**src/rtl/i2s_tdm_rx_if.sv**
```systemverilog
// Sample stream between the serial-audio receiver and its consumer.
// The receiver drives data/channel/valid; the consumer drives ready.
interface i2s_tdm_rx_if #(
    parameter int DATA_RES = 24,
    parameter int CH_W     = 1
);
    logic [DATA_RES-1:0] o_data;
    logic [CH_W-1:0]     o_ch;
    logic                o_valid;
    logic                i_ready;

    modport master (
        output o_data,
        output o_ch,
        output o_valid,
        input  i_ready
    );

    modport slave (
        input  o_data,
        input  o_ch,
        input  o_valid,
        output i_ready
    );
endinterface

```
**src/rtl/i2s_tdm_rx.sv**
```systemverilog
// Serial-audio receiver (I2S stereo or TDM) running in the mclk domain.
// Bits are taken only on sclk-rise strobes. A frame edge is lrclk sampled
// high on one strobe and low on the next; that strobe is position 0.
// Each slot yields one DATA_RES-bit word on a depth-1 valid/ready register.
module i2s_tdm_rx #(
    parameter int DATA_RES  = 24,
    parameter int SLOT_BITS = 32,
    parameter int NUM_CH    = 2
) (
    input  logic         mclk,
    input  logic         reset,
    input  logic         i_sclk_rise,
    input  logic         i_lrclk,
    input  logic         i_sdata,
    input  logic         i_mode,
    input  logic         i_clr_err,
    i2s_tdm_rx_if.master rx,
    output logic         o_overrun,
    output logic         o_sync_err,
    output logic         o_locked
);
    localparam int CH_W  = $clog2(NUM_CH);
    localparam int BIT_W = $clog2(SLOT_BITS);
    localparam logic [CH_W-1:0]  LAST_SLOT = CH_W'(NUM_CH - 1);
    localparam logic [BIT_W-1:0] LAST_BIT  = BIT_W'(SLOT_BITS - 1);
    localparam logic [BIT_W:0]   RES_M1    = (BIT_W + 1)'(DATA_RES - 1);

    typedef enum logic [0:0] {
        ST_SEARCH = 1'b0,
        ST_RUN    = 1'b1
    } state_t;

    state_t              state_r;
    state_t              state_nxt_s;
    logic [CH_W-1:0]     slot_r;
    logic [BIT_W-1:0]    bit_r;
    logic                lr_prev_r;
    logic                d_r;
    logic [DATA_RES-1:0] shift_r;
    logic [DATA_RES-1:0] data_r;
    logic [CH_W-1:0]     ch_r;
    logic                valid_r;
    logic                overrun_r;
    logic                sync_err_r;
    logic                locked_r;

    logic                edge_s;
    logic                wrap_s;
    logic                act_s;
    logic                sync_set_s;
    logic [CH_W-1:0]     cur_slot_s;
    logic [BIT_W-1:0]    cur_bit_s;
    logic                d_eff_s;
    logic [BIT_W:0]      win_lo_s;
    logic [BIT_W:0]      bit_ext_s;
    logic                in_win_s;
    logic                first_s;
    logic                last_s;
    logic                hold_s;
    logic [DATA_RES-1:0] word_s;

    // A falling lrclk between consecutive strobes marks a frame edge.
    assign edge_s = lr_prev_r & ~i_lrclk;
    assign wrap_s = (slot_r == LAST_SLOT) && (bit_r == LAST_BIT);
    assign hold_s = valid_r & ~rx.i_ready;

    // State register for the lock FSM.
    always_ff @(posedge mclk) begin
        if (reset) begin
            state_r <= ST_SEARCH;
        end else begin
            state_r <= state_nxt_s;
        end
    end

    // Next state and position of the current strobe; act_s marks a strobe
    // that belongs to a frame (position cur_slot_s/cur_bit_s).
    always_comb begin
        state_nxt_s = state_r;
        act_s       = 1'b0;
        sync_set_s  = 1'b0;
        cur_slot_s  = '0;
        cur_bit_s   = '0;
        if (i_sclk_rise) begin
            case (state_r)
                ST_SEARCH: begin
                    if (edge_s) begin
                        state_nxt_s = ST_RUN;
                        act_s       = 1'b1;
                    end else begin
                        state_nxt_s = ST_SEARCH;
                    end
                end
                ST_RUN: begin
                    if (edge_s) begin
                        // Edge restarts the frame; anywhere but the wrap it is early.
                        act_s      = 1'b1;
                        sync_set_s = ~wrap_s;
                    end else if (wrap_s) begin
                        // Frame ended without an edge: lock is lost.
                        sync_set_s  = 1'b1;
                        state_nxt_s = ST_SEARCH;
                    end else begin
                        act_s = 1'b1;
                        if (bit_r == LAST_BIT) begin
                            cur_slot_s = slot_r + CH_W'(1);
                            cur_bit_s  = '0;
                        end else begin
                            cur_slot_s = slot_r;
                            cur_bit_s  = bit_r + BIT_W'(1);
                        end
                    end
                end
                default: begin
                    state_nxt_s = ST_SEARCH;
                end
            endcase
        end else begin
            state_nxt_s = state_r;
        end
    end

    // Capture window decode for the current strobe; a new edge applies its
    // own mode immediately so LJ capture can start on the edge strobe.
    always_comb begin
        d_eff_s   = edge_s ? ~i_mode : d_r;
        win_lo_s  = {{BIT_W{1'b0}}, d_eff_s};
        bit_ext_s = {1'b0, cur_bit_s};
        in_win_s  = act_s && (bit_ext_s >= win_lo_s) && (bit_ext_s <= (win_lo_s + RES_M1));
        first_s   = in_win_s && (bit_ext_s == win_lo_s);
        last_s    = in_win_s && (bit_ext_s == (win_lo_s + RES_M1));
        word_s    = {shift_r[DATA_RES-2:0], i_sdata};
    end

    // Frame position, lrclk history and per-frame delay latch.
    always_ff @(posedge mclk) begin
        if (reset) begin
            slot_r    <= '0;
            bit_r     <= '0;
            lr_prev_r <= 1'b1;
            d_r       <= 1'b1;
        end else if (i_sclk_rise) begin
            lr_prev_r <= i_lrclk;
            slot_r    <= cur_slot_s;
            bit_r     <= cur_bit_s;
            if (edge_s) begin
                d_r <= ~i_mode;
            end
        end
    end

    // Shift register; the first window bit starts a fresh word so any
    // partial word from an interrupted slot never leaks into the next one.
    always_ff @(posedge mclk) begin
        if (reset) begin
            shift_r <= '0;
        end else if (in_win_s) begin
            if (first_s) begin
                shift_r <= {{(DATA_RES-1){1'b0}}, i_sdata};
            end else begin
                shift_r <= word_s;
            end
        end else if (sync_set_s) begin
            shift_r <= '0;
        end
    end

    // Depth-1 output register: load on word completion unless a held word
    // is still waiting for the consumer.
    always_ff @(posedge mclk) begin
        if (reset) begin
            data_r  <= '0;
            ch_r    <= '0;
            valid_r <= 1'b0;
        end else if (last_s && !hold_s) begin
            data_r  <= word_s;
            ch_r    <= cur_slot_s;
            valid_r <= 1'b1;
        end else if (valid_r && rx.i_ready) begin
            valid_r <= 1'b0;
        end
    end

    // Sticky error flags (set wins over clear) and lock indication.
    always_ff @(posedge mclk) begin
        if (reset) begin
            overrun_r  <= 1'b0;
            sync_err_r <= 1'b0;
            locked_r   <= 1'b0;
        end else begin
            if (last_s && hold_s) begin
                overrun_r <= 1'b1;
            end else if (i_clr_err) begin
                overrun_r <= 1'b0;
            end
            if (sync_set_s) begin
                sync_err_r <= 1'b1;
            end else if (i_clr_err) begin
                sync_err_r <= 1'b0;
            end
            locked_r <= (state_nxt_s == ST_RUN);
        end
    end

    assign rx.o_data    = data_r;
    assign rx.o_ch      = ch_r;
    assign rx.o_valid   = valid_r;
    assign o_overrun    = overrun_r;
    assign o_sync_err   = sync_err_r;
    assign o_locked     = locked_r;
endmodule

```
**src/flat_wrapper.sv**
```systemverilog
// flat-port wrapper written by rule: the top's interface ports become plain ports
module i2s_tdm_rx_flat 
#(
    parameter int DATA_RES  = 24,
    parameter int SLOT_BITS = 32,
    parameter int NUM_CH    = 2
)
  (mclk, reset, i_sclk_rise, i_lrclk, i_sdata, i_mode, i_clr_err, o_overrun, o_sync_err, o_locked, rx_o_data, rx_o_ch, rx_o_valid, rx_i_ready);
  i2s_tdm_rx_if #(.DATA_RES(DATA_RES), .CH_W(1)) rx_i ();
  input  logic mclk;
  input  logic reset;
  input  logic i_sclk_rise;
  input  logic i_lrclk;
  input  logic i_sdata;
  input  logic i_mode;
  input  logic i_clr_err;
  output logic o_overrun;
  output logic o_sync_err;
  output logic o_locked;
  output wire logic [$bits(rx_i.o_data)-1:0] rx_o_data;
  output wire logic [$bits(rx_i.o_ch)-1:0] rx_o_ch;
  output wire logic [$bits(rx_i.o_valid)-1:0] rx_o_valid;
  input wire logic [$bits(rx_i.i_ready)-1:0] rx_i_ready;
  assign rx_o_data = rx_i.o_data;
  assign rx_o_ch = rx_i.o_ch;
  assign rx_o_valid = rx_i.o_valid;
  assign rx_i.i_ready = rx_i_ready;
  i2s_tdm_rx #(.DATA_RES(DATA_RES), .SLOT_BITS(SLOT_BITS), .NUM_CH(NUM_CH)) u_core (.mclk(mclk), .reset(reset), .i_sclk_rise(i_sclk_rise), .i_lrclk(i_lrclk), .i_sdata(i_sdata), .i_mode(i_mode), .i_clr_err(i_clr_err), .rx(rx_i), .o_overrun(o_overrun), .o_sync_err(o_sync_err), .o_locked(o_locked));
endmodule
```
**config.mk**
```make
export PLATFORM = ihp-sg13g2
export DESIGN_NAME = i2s_tdm_rx_flat
export DESIGN_NICKNAME = d
export VERILOG_FILES = /design/src/rtl/i2s_tdm_rx_if.sv /design/src/rtl/i2s_tdm_rx.sv /design/src/flat_wrapper.sv
export SDC_FILE = /design/constraint.sdc
export NUM_CORES = 1
export LEC_CHECK = 0
export BUFFER_PORTS_ARGS = -buffer_cell sg13g2_buf_1
export CAP_MARGIN = 20
export CORE_MARGIN = 20
export CORE_UTILIZATION = 57
export CTS_CLUSTER_SIZE = 5
export DETAILED_ROUTE_END_ITERATION = 16
export PLACE_DENSITY = 0.81
export SETUP_SLACK_MARGIN = 0.1
export SYNTH_ARGS = -nofsm -noshare
export SYNTH_HDL_FRONTEND = slang
export SYNTH_SLANG_ARGS = --single-unit
```
**constraint.sdc**
```tcl
create_clock -name mclk -period 1.9 [get_ports mclk]
set_input_delay 0.19 -clock mclk [delete_from_list [all_inputs] [get_ports mclk]]
set_output_delay 0.19 -clock mclk [all_outputs]
set_load 0.01 [all_outputs]
```
==> metrics.txt, run 1 <==
outcome=finished, violations left; failing checks=fanout limit; drt total wl=around 8500 um; TNS Setup=0 ns; Post-Syn Instances=around 310; DIE HEIGHT=135.2 um; Layout Cells excl Fill=between 400 and 500; worst path arrival time=1.82 ns; Die ar.=18280 sq um; Post-Syn Area=5166 sq um; Metal3 GRT Util=0.1020; Critical Path Sink Type=flop; maximum vdd drop=4719 uV; Final period util=0.8516; final setup violation count=0; Sink Count=60; post-synth cell types=28; area occupied by registers=2939 sq um; Worst Hold Class=input port to flop; Final ANT Viol Nets=0; end of the critical path=u_core.rx.o_data[12]; Metal2 Use GR=0.1847; buffers and inverters on the worst path=2; synth top area cells=dfrbpq_1 (57%), a21oi_1 (5.3%), o21ai_1 (5.3%), nand4_1 (5.1%), nand2b_1 (4.9%); Antenna diodes=0; max-slew violation count=0; number of global-route vias before repair=2342; CTS tree=built; clock root cell=buf_4; global route total overflow=0; highest net fanout along the worst path=8; FF-to-FF path depth=8; fmax=slightly above 0.6 GHz; CORE AREA=around 8600 sq um; clock network latency to the later pin of the worst-skew pair=0.33 ns; WP depth=8; max-fanout violation count=1; post-detailed-route wirelength per cell=19.11 um; Power per Cell Area=434.1 nW/um^2; cells along the critical path=nor2b_1 -> o21ai_1 -> xnor2_1 -> nor4_2 -> buf_1 -> buf_1 -> nand2b_1 -> a21oi_1; Max Cap Viol=0; Slew @ Worst Pin=0.2885 ns; Most Crowded Layer GR=Metal2; xor and xnor area share after synthesis=0.008430; drt pass-1 iters=4; Final Critical Period=1.618 ns; CP Data Required Time=2.11 ns; first-pass GRT wire length=about 14000 um; placed cell count=419; crit-path max cell delay=0.20 ns; All-Layer GR Usage=0.06907; Buffers on Ports=36; reg-to-reg slack, setup=0.28 ns; Slew headroom=0.8849; Crit path max-delay family=simple AND/OR/NAND/NOR gates; GPL Wtd Cong=0.4848; initial antenna violation count=0; Clock Skew=0.004417 ns; via count=between 2000 and 2500; DRC viols=0; Ys Warns=1; multi-input combinational cell area=1916 sq um; area share of and/or/nand/nor cells after synthesis=0.2311; Max Root-Sink Buffers=2; CP Launch Type=flop; I/O pins=37; TritonCTS buffer count=17; CTS HTree Levels=4; DRT iter0 DRCs=about 170; post-synthesis sequential area ratio=0.5690; share of the synthesized area in the top cell type=0.5690; # rows=24; fillcell total=between 400 and 500; Mapped Avg Cell Area=16.56 sq um; Starting Density=0.6022; Metal4 usage=0; share of cells above drive strength 1=0.04505; RR Startpoint=u_core.lr_prev_r; P_leak=161.3 nW; CP Launch Point=u_core.lr_prev_r; register bit total from synthesis=60; Hold Vio Cnt, Final=0; Tap Cells=0; DIE WIDTH=135.2 um; via/cell ratio=5.291; Clock Pin Slew Worst Setup and Hold Paths=0.03 ns; Final nets=450; area leader, netlist=dfrbpq_1; mux share of post-synthesis cell area=0.01054; Top FF cell, synth=dfrbpq_1; worst r2r dst=u_core.rx.o_data[12]; largest family of logic cells by synthesized area=simple AND/OR/NAND/NOR gates; Synth top cells by count=dfrbpq_1 (60), nand2_1 (31), a21oi_1 (30), o21ai_1 (30), nand2b_1 (28); P&R area growth vs syn=23.60%; critical path's slowest cell=dfrbpq_1; RSZ-0062 raised after global routing=false; Compound-Gate Fraction of Synth Area=0.1208; post-DP HPWL=6622 um; most frequent cell on the critical path=buf_1; CP Class=flop to flop; largest net degree at the start of global routing=17; top-count cell post-synth=dfrbpq_1
[cell type report]
cell class / instances / area share
timing repair buffer: 74 / 0.08525
tie: 60 / 0.06820
sequential: 60 / 0.4604
multi-input combinational: 204 / 0.3001
clock buffer: 17 / 0.06138
inverter: 25 / 0.02131
clock inverter: 4 / 0.003410
[state kept, by name (all words and copies together) (netlist names)]
signal,count
u_core.rx.o_data,24
u_core.lr_prev_r,1
u_core.o_overrun,1
u_core.bit_r,5
u_core.shift_r,23
u_core.o_locked,1
u_core.rx.o_ch,1
u_core.slot_r,1
u_core.rx.o_valid,1
u_core.d_r,1
u_core.o_sync_err,1
[power by group]
group,total [mW],internal (mW),switching (mW)
registers,1.71,1.71,0.00350
logic,0.0709,0.0192,0.0517
clock network,0.986,0.639,0.347
[routing by layer]
layer   up-vias  wire [um]  share of wire
Metal4        0        116          0.014
Metal5        -          0              0
Metal3       20       3563           0.42
Metal1     1317          -              -
Metal2     1012       4806           0.57
[cell usage in the layout (no fill, tap or decap)]
master and instances:
a22oi_1 5, and4_1 1, nor3_1 5, or4_1 2, nand3b_1 1, and3_1 2
a21oi_1 30, tiehi 60, o21ai_1 30, xnor2_1 3, dfrbpq_1 60, or2_1 2
nand3_1 5, nand2_1 31, buf_4 2, and2_1 1, mux2_1 3, nor2_2 1
nor2b_1 7, a21o_1 2, nor4_2 1, nand4_1 24, buf_8 16, inv_1 29
or3_1 1, nand2b_1 28, nor4_1 2, nor2_1 17, buf_1 73
[worst min-delay path by stage]
stage	slack, ns	from	depth (start not counted)	endpoint
final	0.04	i_sdata	3	u_core.rx.o_data[0]
after global routing	0.03	i_sdata	3	u_core.rx.o_data[0]
after CTS	0.04	i_sdata	3	u_core.rx.o_data[0]
after detailed placement	0.29	u_core.rx.o_data[9]	2	u_core.rx.o_data[9]
after global placement	0.29	u_core.rx.o_data[5]	2	u_core.rx.o_data[5]
after floorplan	0.27	u_core.shift_r[22]	2	u_core.shift_r[22]
[worst min-delay path: stages]
cell and delay [ns]:
buf_1 0.06, nand2_1 0.03, a21oi_1 0.05
[logic make-up after synthesis]
family / count (synthesis)
compound gates: 67
xor+xnor: 3
buf+inv: 47
flops: 60
mux: 3
other cells: 1
simple gates: 131
[stage by stage]
stage | area (sq um) | setup slack, ns | utilization | power (mW) | hold WS (ns)
global placement | 5935 | 0.2720 | 0.6918 | 1.797 | 0.2916
global route | 6385 | 0.1304 | 0.7443 | 2.848 | 0.03479
detailed placement | 5935 | 0.1523 | 0.6918 | 1.799 | 0.2949
finish | 6385 | 0.2820 | 0.7443 | 2.771 | 0.03787
floorplan | 5594 | 0.5177 | - | 1.780 | 0.2692
CTS | 6349 | 0.1641 | 0.7401 | 2.782 | 0.03886
[repair_timing]
item / in CTS / in global routing
hold buffers: 0 / 0
setup buffers: 0 / 4
resized for setup: 0 / 0
setup endpoints to repair: 0 / 32
No activity file was read; power rests on OpenSTA's default activity.
==> run 2, diff against run 1 <==
--- a/config.mk
+++ b/config.mk
@@ -11,8 +11,9 @@
 export CORE_UTILIZATION = 57
 export CTS_CLUSTER_SIZE = 5
 export DETAILED_ROUTE_END_ITERATION = 16
-export PLACE_DENSITY = 0.81
+export PLACE_DENSITY_LB_ADDON = 0.3
 export SETUP_SLACK_MARGIN = 0.1
+export SKIP_LAST_GASP = 1
 export SYNTH_ARGS = -nofsm -noshare
 export SYNTH_HDL_FRONTEND = slang
 export SYNTH_SLANG_ARGS = --single-unit
==> metrics.txt, run 2 (synthesis results as in run 1) <==
number of flip-flops in the largest register=24 (unchanged); Final Critical Period=1.724 ns (was 1.618 ns); via count=2397 (was 2349); Final nets=446 (was 450); reg-to-reg slack, setup=0.18 ns (was 0.28 ns); Slew @ Worst Pin=0.3000 ns (was 0.2885 ns); Final ANT Viol Nets=0 (unchanged); FF-to-FF path depth=8 (unchanged); Max Root-Sink Buffers=2 (unchanged); Clock Skew=0.002319 ns (was 0.004417 ns); share of cells above drive strength 1=0.05455 (was 0.04505); crit-path max cell delay=0.25 ns (was 0.20 ns); most frequent cells in the layout=buf_1 (66), dfrbpq_1 (60), tiehi (60), nand2_1 (31) (was buf_1 (73), dfrbpq_1 (60), tiehi (60), nand2_1 (31)); Starting Density=0.6022 (unchanged); DRT iter0 DRCs=130 (was 167); Max Cap Viol=0 (unchanged); CORE AREA=8578 sq um (unchanged); max-fanout violation count=1 (unchanged); maximum vdd drop=5014 uV (was 4719 uV); number of global-route vias before repair=2389 (was 2342); global route total overflow=0 (unchanged); initial antenna violation count=0 (unchanged); critical path's slowest cell=dfrbpq_1 (unchanged); I/O pins=37 (unchanged); Power per Cell Area=434.8 nW/um^2 (was 434.1 nW/um^2); outcome=finished, violations left (unchanged); area occupied by registers=2939 sq um (unchanged); clock network latency to the later pin of the worst-skew pair=0.33 ns (about the same); Hold EP=u_core.rx.o_data[0] (unchanged); final setup violation count=0 (unchanged); failing checks=fanout limit (unchanged); fmax=0.5801 GHz (was 0.6180 GHz); pre-CTS setup slack=0.2307 ns (was 0.1523 ns); Combinational Power Share=0.026 (about the same); Die ar.=18280 sq um (unchanged); hold path start=i_sdata (unchanged); post-detailed-route wirelength per cell=19.55 um (was 19.11 um); P&R area growth vs syn=23.29% (was 23.60%); CP Class=flop to flop (unchanged); CTS tree=built (unchanged); Antenna diodes=0 (unchanged); Final WS setup=0.1763 ns (was 0.2820 ns); Slew headroom=0.8804 (was 0.8849); CP Launch Type=flop (unchanged); drt pass-1 iters=4 (unchanged); TritonCTS buffer count=17 (unchanged); Worst Hold Class=input port to flop (unchanged); via/cell ratio=5.448 (was 5.291); fillcell total=399 (was 408); multi-input combinational cell area=1923 sq um (was 1916 sq um); sequential share of power=0.619 (about the same); sw power=400.2 uW (was 401.8 uW); CTS Hold Buffers Added=0 (unchanged); DIE HEIGHT=135.2 um (unchanged); most frequent cell on the critical path=buf_1 (unchanged); P_leak=168.0 nW (was 161.3 nW); post-DP HPWL=6514 um (was 6622 um); Hold Vio Cnt, Final=0 (unchanged); TNS Setup=0 ns (unchanged); first-pass GRT wire length=13850 um (was 13900 um); All-Layer GR Usage=0.06885 (was 0.06907); cells along the critical path=buf_1 -> nand2_1 -> and3_1 -> nor3_1 -> or4_1 -> buf_1 -> nand4_1 -> o21ai_1 (was nor2b_1 -> o21ai_1 -> xnor2_1 -> nor4_2 -> buf_1 -> buf_1 -> nand2b_1 -> a21oi_1); # rows=24 (unchanged); worst path arrival time=1.91 ns (was 1.82 ns); CP Data Required Time=2.09 ns (was 2.11 ns); Buffers on Ports=36 (unchanged); Sink Count=60 (unchanged); Tot Pwr=2.769 mW (was 2.771 mW); Final period util=0.9072 (was 0.8516); Clock Pin Slew Worst Setup and Hold Paths=0.03 ns (about the same); Tap Cells=0 (unchanged); worst r2r dst=u_core.shift_r[6] (was u_core.rx.o_data[12]); internal power=2.369 mW (was 2.370 mW); commonest non-fill, non-tap cell in the layout=buf_1 (unchanged); RSZ-0062 raised after global routing=false (unchanged); drt total wl=8600 um (was 8486 um); CTS HTree Levels=4 (unchanged); largest net degree at the start of global routing=17 (unchanged); RR Startpoint=u_core.bit_r[0] (was u_core.lr_prev_r); DRC viols=0 (unchanged); Critical Path Sink Type=flop (unchanged); highest net fanout along the worst path=8 (unchanged); DIE WIDTH=135.2 um (unchanged); switching share of total power=0.1445 (was 0.1450); Clock power frac=0.355 (was 0.356); hold depth=3 (unchanged); max-slew violation count=0 (unchanged); GPL Wtd Cong=0.4896 (was 0.4848); clock root cell=buf_4 (unchanged)
[run 2: through the flow]
stage | util | hold WS (ns) | cells | area [sq um]
CTS | 0.7388 | 0.04142 | 437 | 6338
detailed placement | 0.6906 | 0.2896 | 416 | 5924
global placement | 0.6906 | 0.2910 | 416 | 5924
global route | 0.7424 | 0.02795 | 440 | 6369
finish | 0.7424 | 0.05182 | 440 | 6369
floorplan | - | 0.2692 | 371 | 5594
[run 2: metal layers]
layer / share of wire / up-vias / wire length (um) / global-route usage
Metal4: 0.041 / 0 / 354 / 0.001574
Metal2: 0.55 / 1032 / 4694 / 0.1821
Metal5: 0 / - / 0 / 0
Metal1: - / 1298 / - / -
Metal3: 0.41 / 67 / 3551 / 0.1020
[run 2: power groups by stage]
stage                     Sequential [mW]  Combinational [mW]  Clock, mW
after floorplan                      1.73              0.0505          0
after global placement               1.73              0.0657          0
after detailed placement             1.73              0.0672          0
after CTS                            1.71              0.0679       1.01
after global routing                 1.71              0.0790       1.06
final                                1.71              0.0709      0.983
[run 2: layout make-up]
type                       instances  share of cell area
clock buffer                      17             0.06154
clock inverter                     4            0.003419
inverter                          25             0.02137
multi-input combinational        204              0.3020
sequential                        60              0.4615
tie                               60             0.06838
timing repair buffer              70             0.08177
[run 2: how the worst max path moves through the flow]
stage	start	endpoint	slack (ns)	cells past startpoint
floorplan	u_core.bit_r[2]	u_core.shift_r[10]	0.52	7
global placement	u_core.bit_r[0]	u_core.rx.o_data[2]	0.30	9
detailed placement	u_core.bit_r[0]	u_core.shift_r[16]	0.23	9
CTS	u_core.bit_r[3]	u_core.shift_r[16]	0.22	8
global route	u_core.bit_r[0]	u_core.rx.o_data[14]	0.09	10
finish	u_core.bit_r[0]	u_core.shift_r[6]	0.18	8
[run 2: critical path, delay by kind of cell (launching register included)]
| kind | cells | cell delay (ns) |
|---|---|---|
| AO/OA/AOI/OAI | 1 | 0.08 |
| buffers and inverters | 2 | 0.35 |
| AND/OR/NAND/NOR | 5 | 0.90 |
| flip-flops | 1 | 0.25 |
[run 2: repair_timing]
| item | in CTS | in global routing |
|---|---|---|
| endpoints found under the hold margin | 0 | 0 |
| endpoints found under the setup margin | 0 | 22 |
| setup buffers | 0 | 3 |
| gates resized for setup | 0 | 1 |
==> run 3, diff against run 2 <==
--- a/config.mk
+++ b/config.mk
@@ -7,8 +7,7 @@
 export LEC_CHECK = 0
 export BUFFER_PORTS_ARGS = -buffer_cell sg13g2_buf_1
 export CAP_MARGIN = 20
-export CORE_MARGIN = 20
-export CORE_UTILIZATION = 57
+export CORE_UTILIZATION = 60
 export CTS_CLUSTER_SIZE = 5
 export DETAILED_ROUTE_END_ITERATION = 16
 export PLACE_DENSITY_LB_ADDON = 0.3
==> constraint.sdc (replaced) <==
create_clock -name mclk -period 2 [get_ports mclk]
set_input_delay 0.2 -clock mclk [delete_from_list [all_inputs] [get_ports mclk]]
set_output_delay 0.2 -clock mclk [all_outputs]
set_load 0.01 [all_outputs]
==> metrics.txt, run 3 (synthesis results as in run 1) <==
outcome=finished, violations left (unchanged); failing checks=fanout limit (unchanged); P&R area growth vs syn=23.11% (was 23.29%); end of the critical path=u_core.shift_r[20] (was u_core.shift_r[6]); # rows=24 (unchanged); TritonCTS buffer count=17 (unchanged); Tap Cells=0 (unchanged); Final Critical Period=1.687 ns (was 1.724 ns); DRT iter0 DRCs=148 (was 130); CTS Hold Buffers Added=0 (unchanged); Worst Hold Class=input port to flop (unchanged); fmax=0.5927 GHz (was 0.5801 GHz); FF-to-FF path depth=9 (was 8); GPL Wtd Cong=0.4947 (was 0.4896); RSZ-0062 raised after global routing=false (unchanged); highest net fanout along the worst path=8 (unchanged); clock root cell=buf_4 (unchanged); initial antenna violation count=0 (unchanged); CTS HTree Levels=4 (unchanged); CORE AREA=8361 sq um (was 8578 sq um); maximum vdd drop=3020 uV (was 5014 uV); fillcell total=385 (was 399); clock network latency to the later pin of the worst-skew pair=0.33 ns (about the same); Final nets=447 (was 446); CP Launch Point=u_core.bit_r[1] (was u_core.bit_r[0]); worst r2r dst=u_core.shift_r[20] (was u_core.shift_r[6]); share of cells above drive strength 1=0.04762 (was 0.05455); max-fanout violation count=1 (unchanged); internal power=2.251 mW (was 2.369 mW); All-Layer GR Usage=0.07673 (was 0.06885); commonest non-fill, non-tap cell in the layout=buf_1 (unchanged); via count=2390 (was 2397); pre-CTS setup slack=0.3252 ns (was 0.2307 ns); worst path arrival time=1.87 ns (was 1.91 ns); Combinational Power Share=0.026 (about the same); Hold Vio Cnt, Final=0 (unchanged); CTS tree=built (unchanged); number of global-route vias before repair=2491 (was 2389); Final WS setup=0.3129 ns (was 0.1763 ns); post-DP HPWL=6267 um (was 6514 um); Starting Density=0.6178 (was 0.6022); I/O pins=37 (unchanged); Clock Skew=0.004778 ns (was 0.002319 ns); Critical Path Sink Type=flop (unchanged); largest net degree at the start of global routing=17 (unchanged); Slew headroom=0.8437 (was 0.8804); Sink Count=60 (unchanged); Post-CTS Repair Setup Buffers=0 (unchanged); via/cell ratio=5.420 (was 5.448); Final ANT Viol Nets=0 (unchanged); Die ar.=16330 sq um (was 18280 sq um); CP Launch Type=flop (unchanged); sequential share of power=0.619 (about the same); Max Cap Viol=0 (unchanged); reg-to-reg slack, setup=0.31 ns (was 0.18 ns); RR Startpoint=u_core.bit_r[1] (was u_core.bit_r[0]); P_leak=152.2 nW (was 168.0 nW); Final period util=0.8436 (was 0.9072); drt pass-1 iters=4 (unchanged); WL Metal3=3575 um (was 3551 um); sw power=378.1 uW (was 400.2 uW); CTS resizes=0 (unchanged); post-detailed-route wirelength per cell=18.62 um (was 19.55 um); Clock power frac=0.355 (about the same); max-slew violation count=0 (unchanged); Max Root-Sink Buffers=2 (unchanged); global route total overflow=0 (unchanged); Metal4 WL post-DR=325 um (was 354 um); Buffers on Ports=36 (unchanged); TNS Setup=0 ns (unchanged); CP Data Required Time=2.18 ns (was 2.09 ns); drt total wl=8213 um (was 8600 um); DIE HEIGHT=127.8 um (was 135.2 um); number of flip-flops in the largest register=24 (unchanged); hold_ws=0.06336 ns (was 0.05182 ns); CP Class=flop to flop (unchanged); Clock Pin Slew Worst Setup and Hold Paths=0.03 ns (about the same); switching share of total power=0.1438 (was 0.1445); WL Metal2=4313 um (was 4694 um); DRC viols=0 (unchanged); first-pass GRT wire length=13740 um (was 13850 um); Slew @ Worst Pin=0.3918 ns (was 0.3000 ns); final setup violation count=0 (unchanged); Antenna diodes=0 (unchanged); Power per Cell Area=413.5 nW/um^2 (was 434.8 nW/um^2); most frequent cells in the layout=buf_1 (69), dfrbpq_1 (60), tiehi (60), nand2_1 (31) (was buf_1 (66), dfrbpq_1 (60), tiehi (60), nand2_1 (31)); DIE WIDTH=127.8 um (was 135.2 um)
run 3: per-layer routing:
metal,vias to the layer above,share of wire,global-route usage
Metal5,-,0,0
Metal4,0,0.040,0.002345
Metal3,58,0.44,0.1204
Metal2,1032,0.53,0.1928
Metal1,1300,-,-
run 3: worst min-delay path by stage:
stage               cells after the start              endpoint                from
CTS                                     3   u_core.rx.o_data[0]             i_sdata
finish                                  3   u_core.rx.o_data[0]             i_sdata
floorplan                               2    u_core.shift_r[22]  u_core.shift_r[22]
detailed placement                      2    u_core.shift_r[22]  u_core.shift_r[22]
global route                            3   u_core.rx.o_data[0]             i_sdata
global placement                        2  u_core.rx.o_data[23]  u_core.shift_r[22]
run 3: metrics by stage:
| stage | instances | util | total power, mW | instance area [sq um] |
|---|---|---|---|---|
| after floorplan | 371 | - | 1.691 | 5594 |
| after global placement | 420 | 0.7112 | 1.708 | 5946 |
| after detailed placement | 420 | 0.7112 | 1.709 | 5946 |
| after CTS | 441 | 0.7606 | 2.652 | 6359 |
| after global routing | 441 | 0.7606 | 2.721 | 6359 |
| final | 441 | 0.7606 | 2.630 | 6359 |
run 3: worst max-delay path, stage by stage, from the launching register on:
cell and delay [ns]:
dfrbpq_1 0.22, buf_1 0.13, and3_1 0.19, nand4_1 0.20, mux2_1 0.21, nor2_1 0.09
buf_1 0.12, buf_1 0.18, nand4_1 0.14, o21ai_1 0.07
run 3: layout make-up:
| class | count | area, sq um | area share |
|---|---|---|---|
| clock inverters | 4 | 21.77 | 0.003424 |
| inverters | 25 | 136.1 | 0.02140 |
| multi-input cells | 204 | 1916 | 0.3013 |
| flip-flops and latches | 60 | 2939 | 0.4622 |
| tie cells | 60 | 435.5 | 0.06847 |
| clock buffers | 17 | 391.9 | 0.06163 |
| repair buffers | 71 | 518.9 | 0.08160 |
run 3: power by group through the flow:
stage / Sequential [mW] / Combinational (mW) / Clock, mW
after global routing: 1.63 / 0.0770 / 1.02
after global placement: 1.64 / 0.0645 / 0
after floorplan: 1.64 / 0.0480 / 0
final: 1.63 / 0.0677 / 0.933
after CTS: 1.63 / 0.0655 / 0.958
after detailed placement: 1.64 / 0.0651 / 0
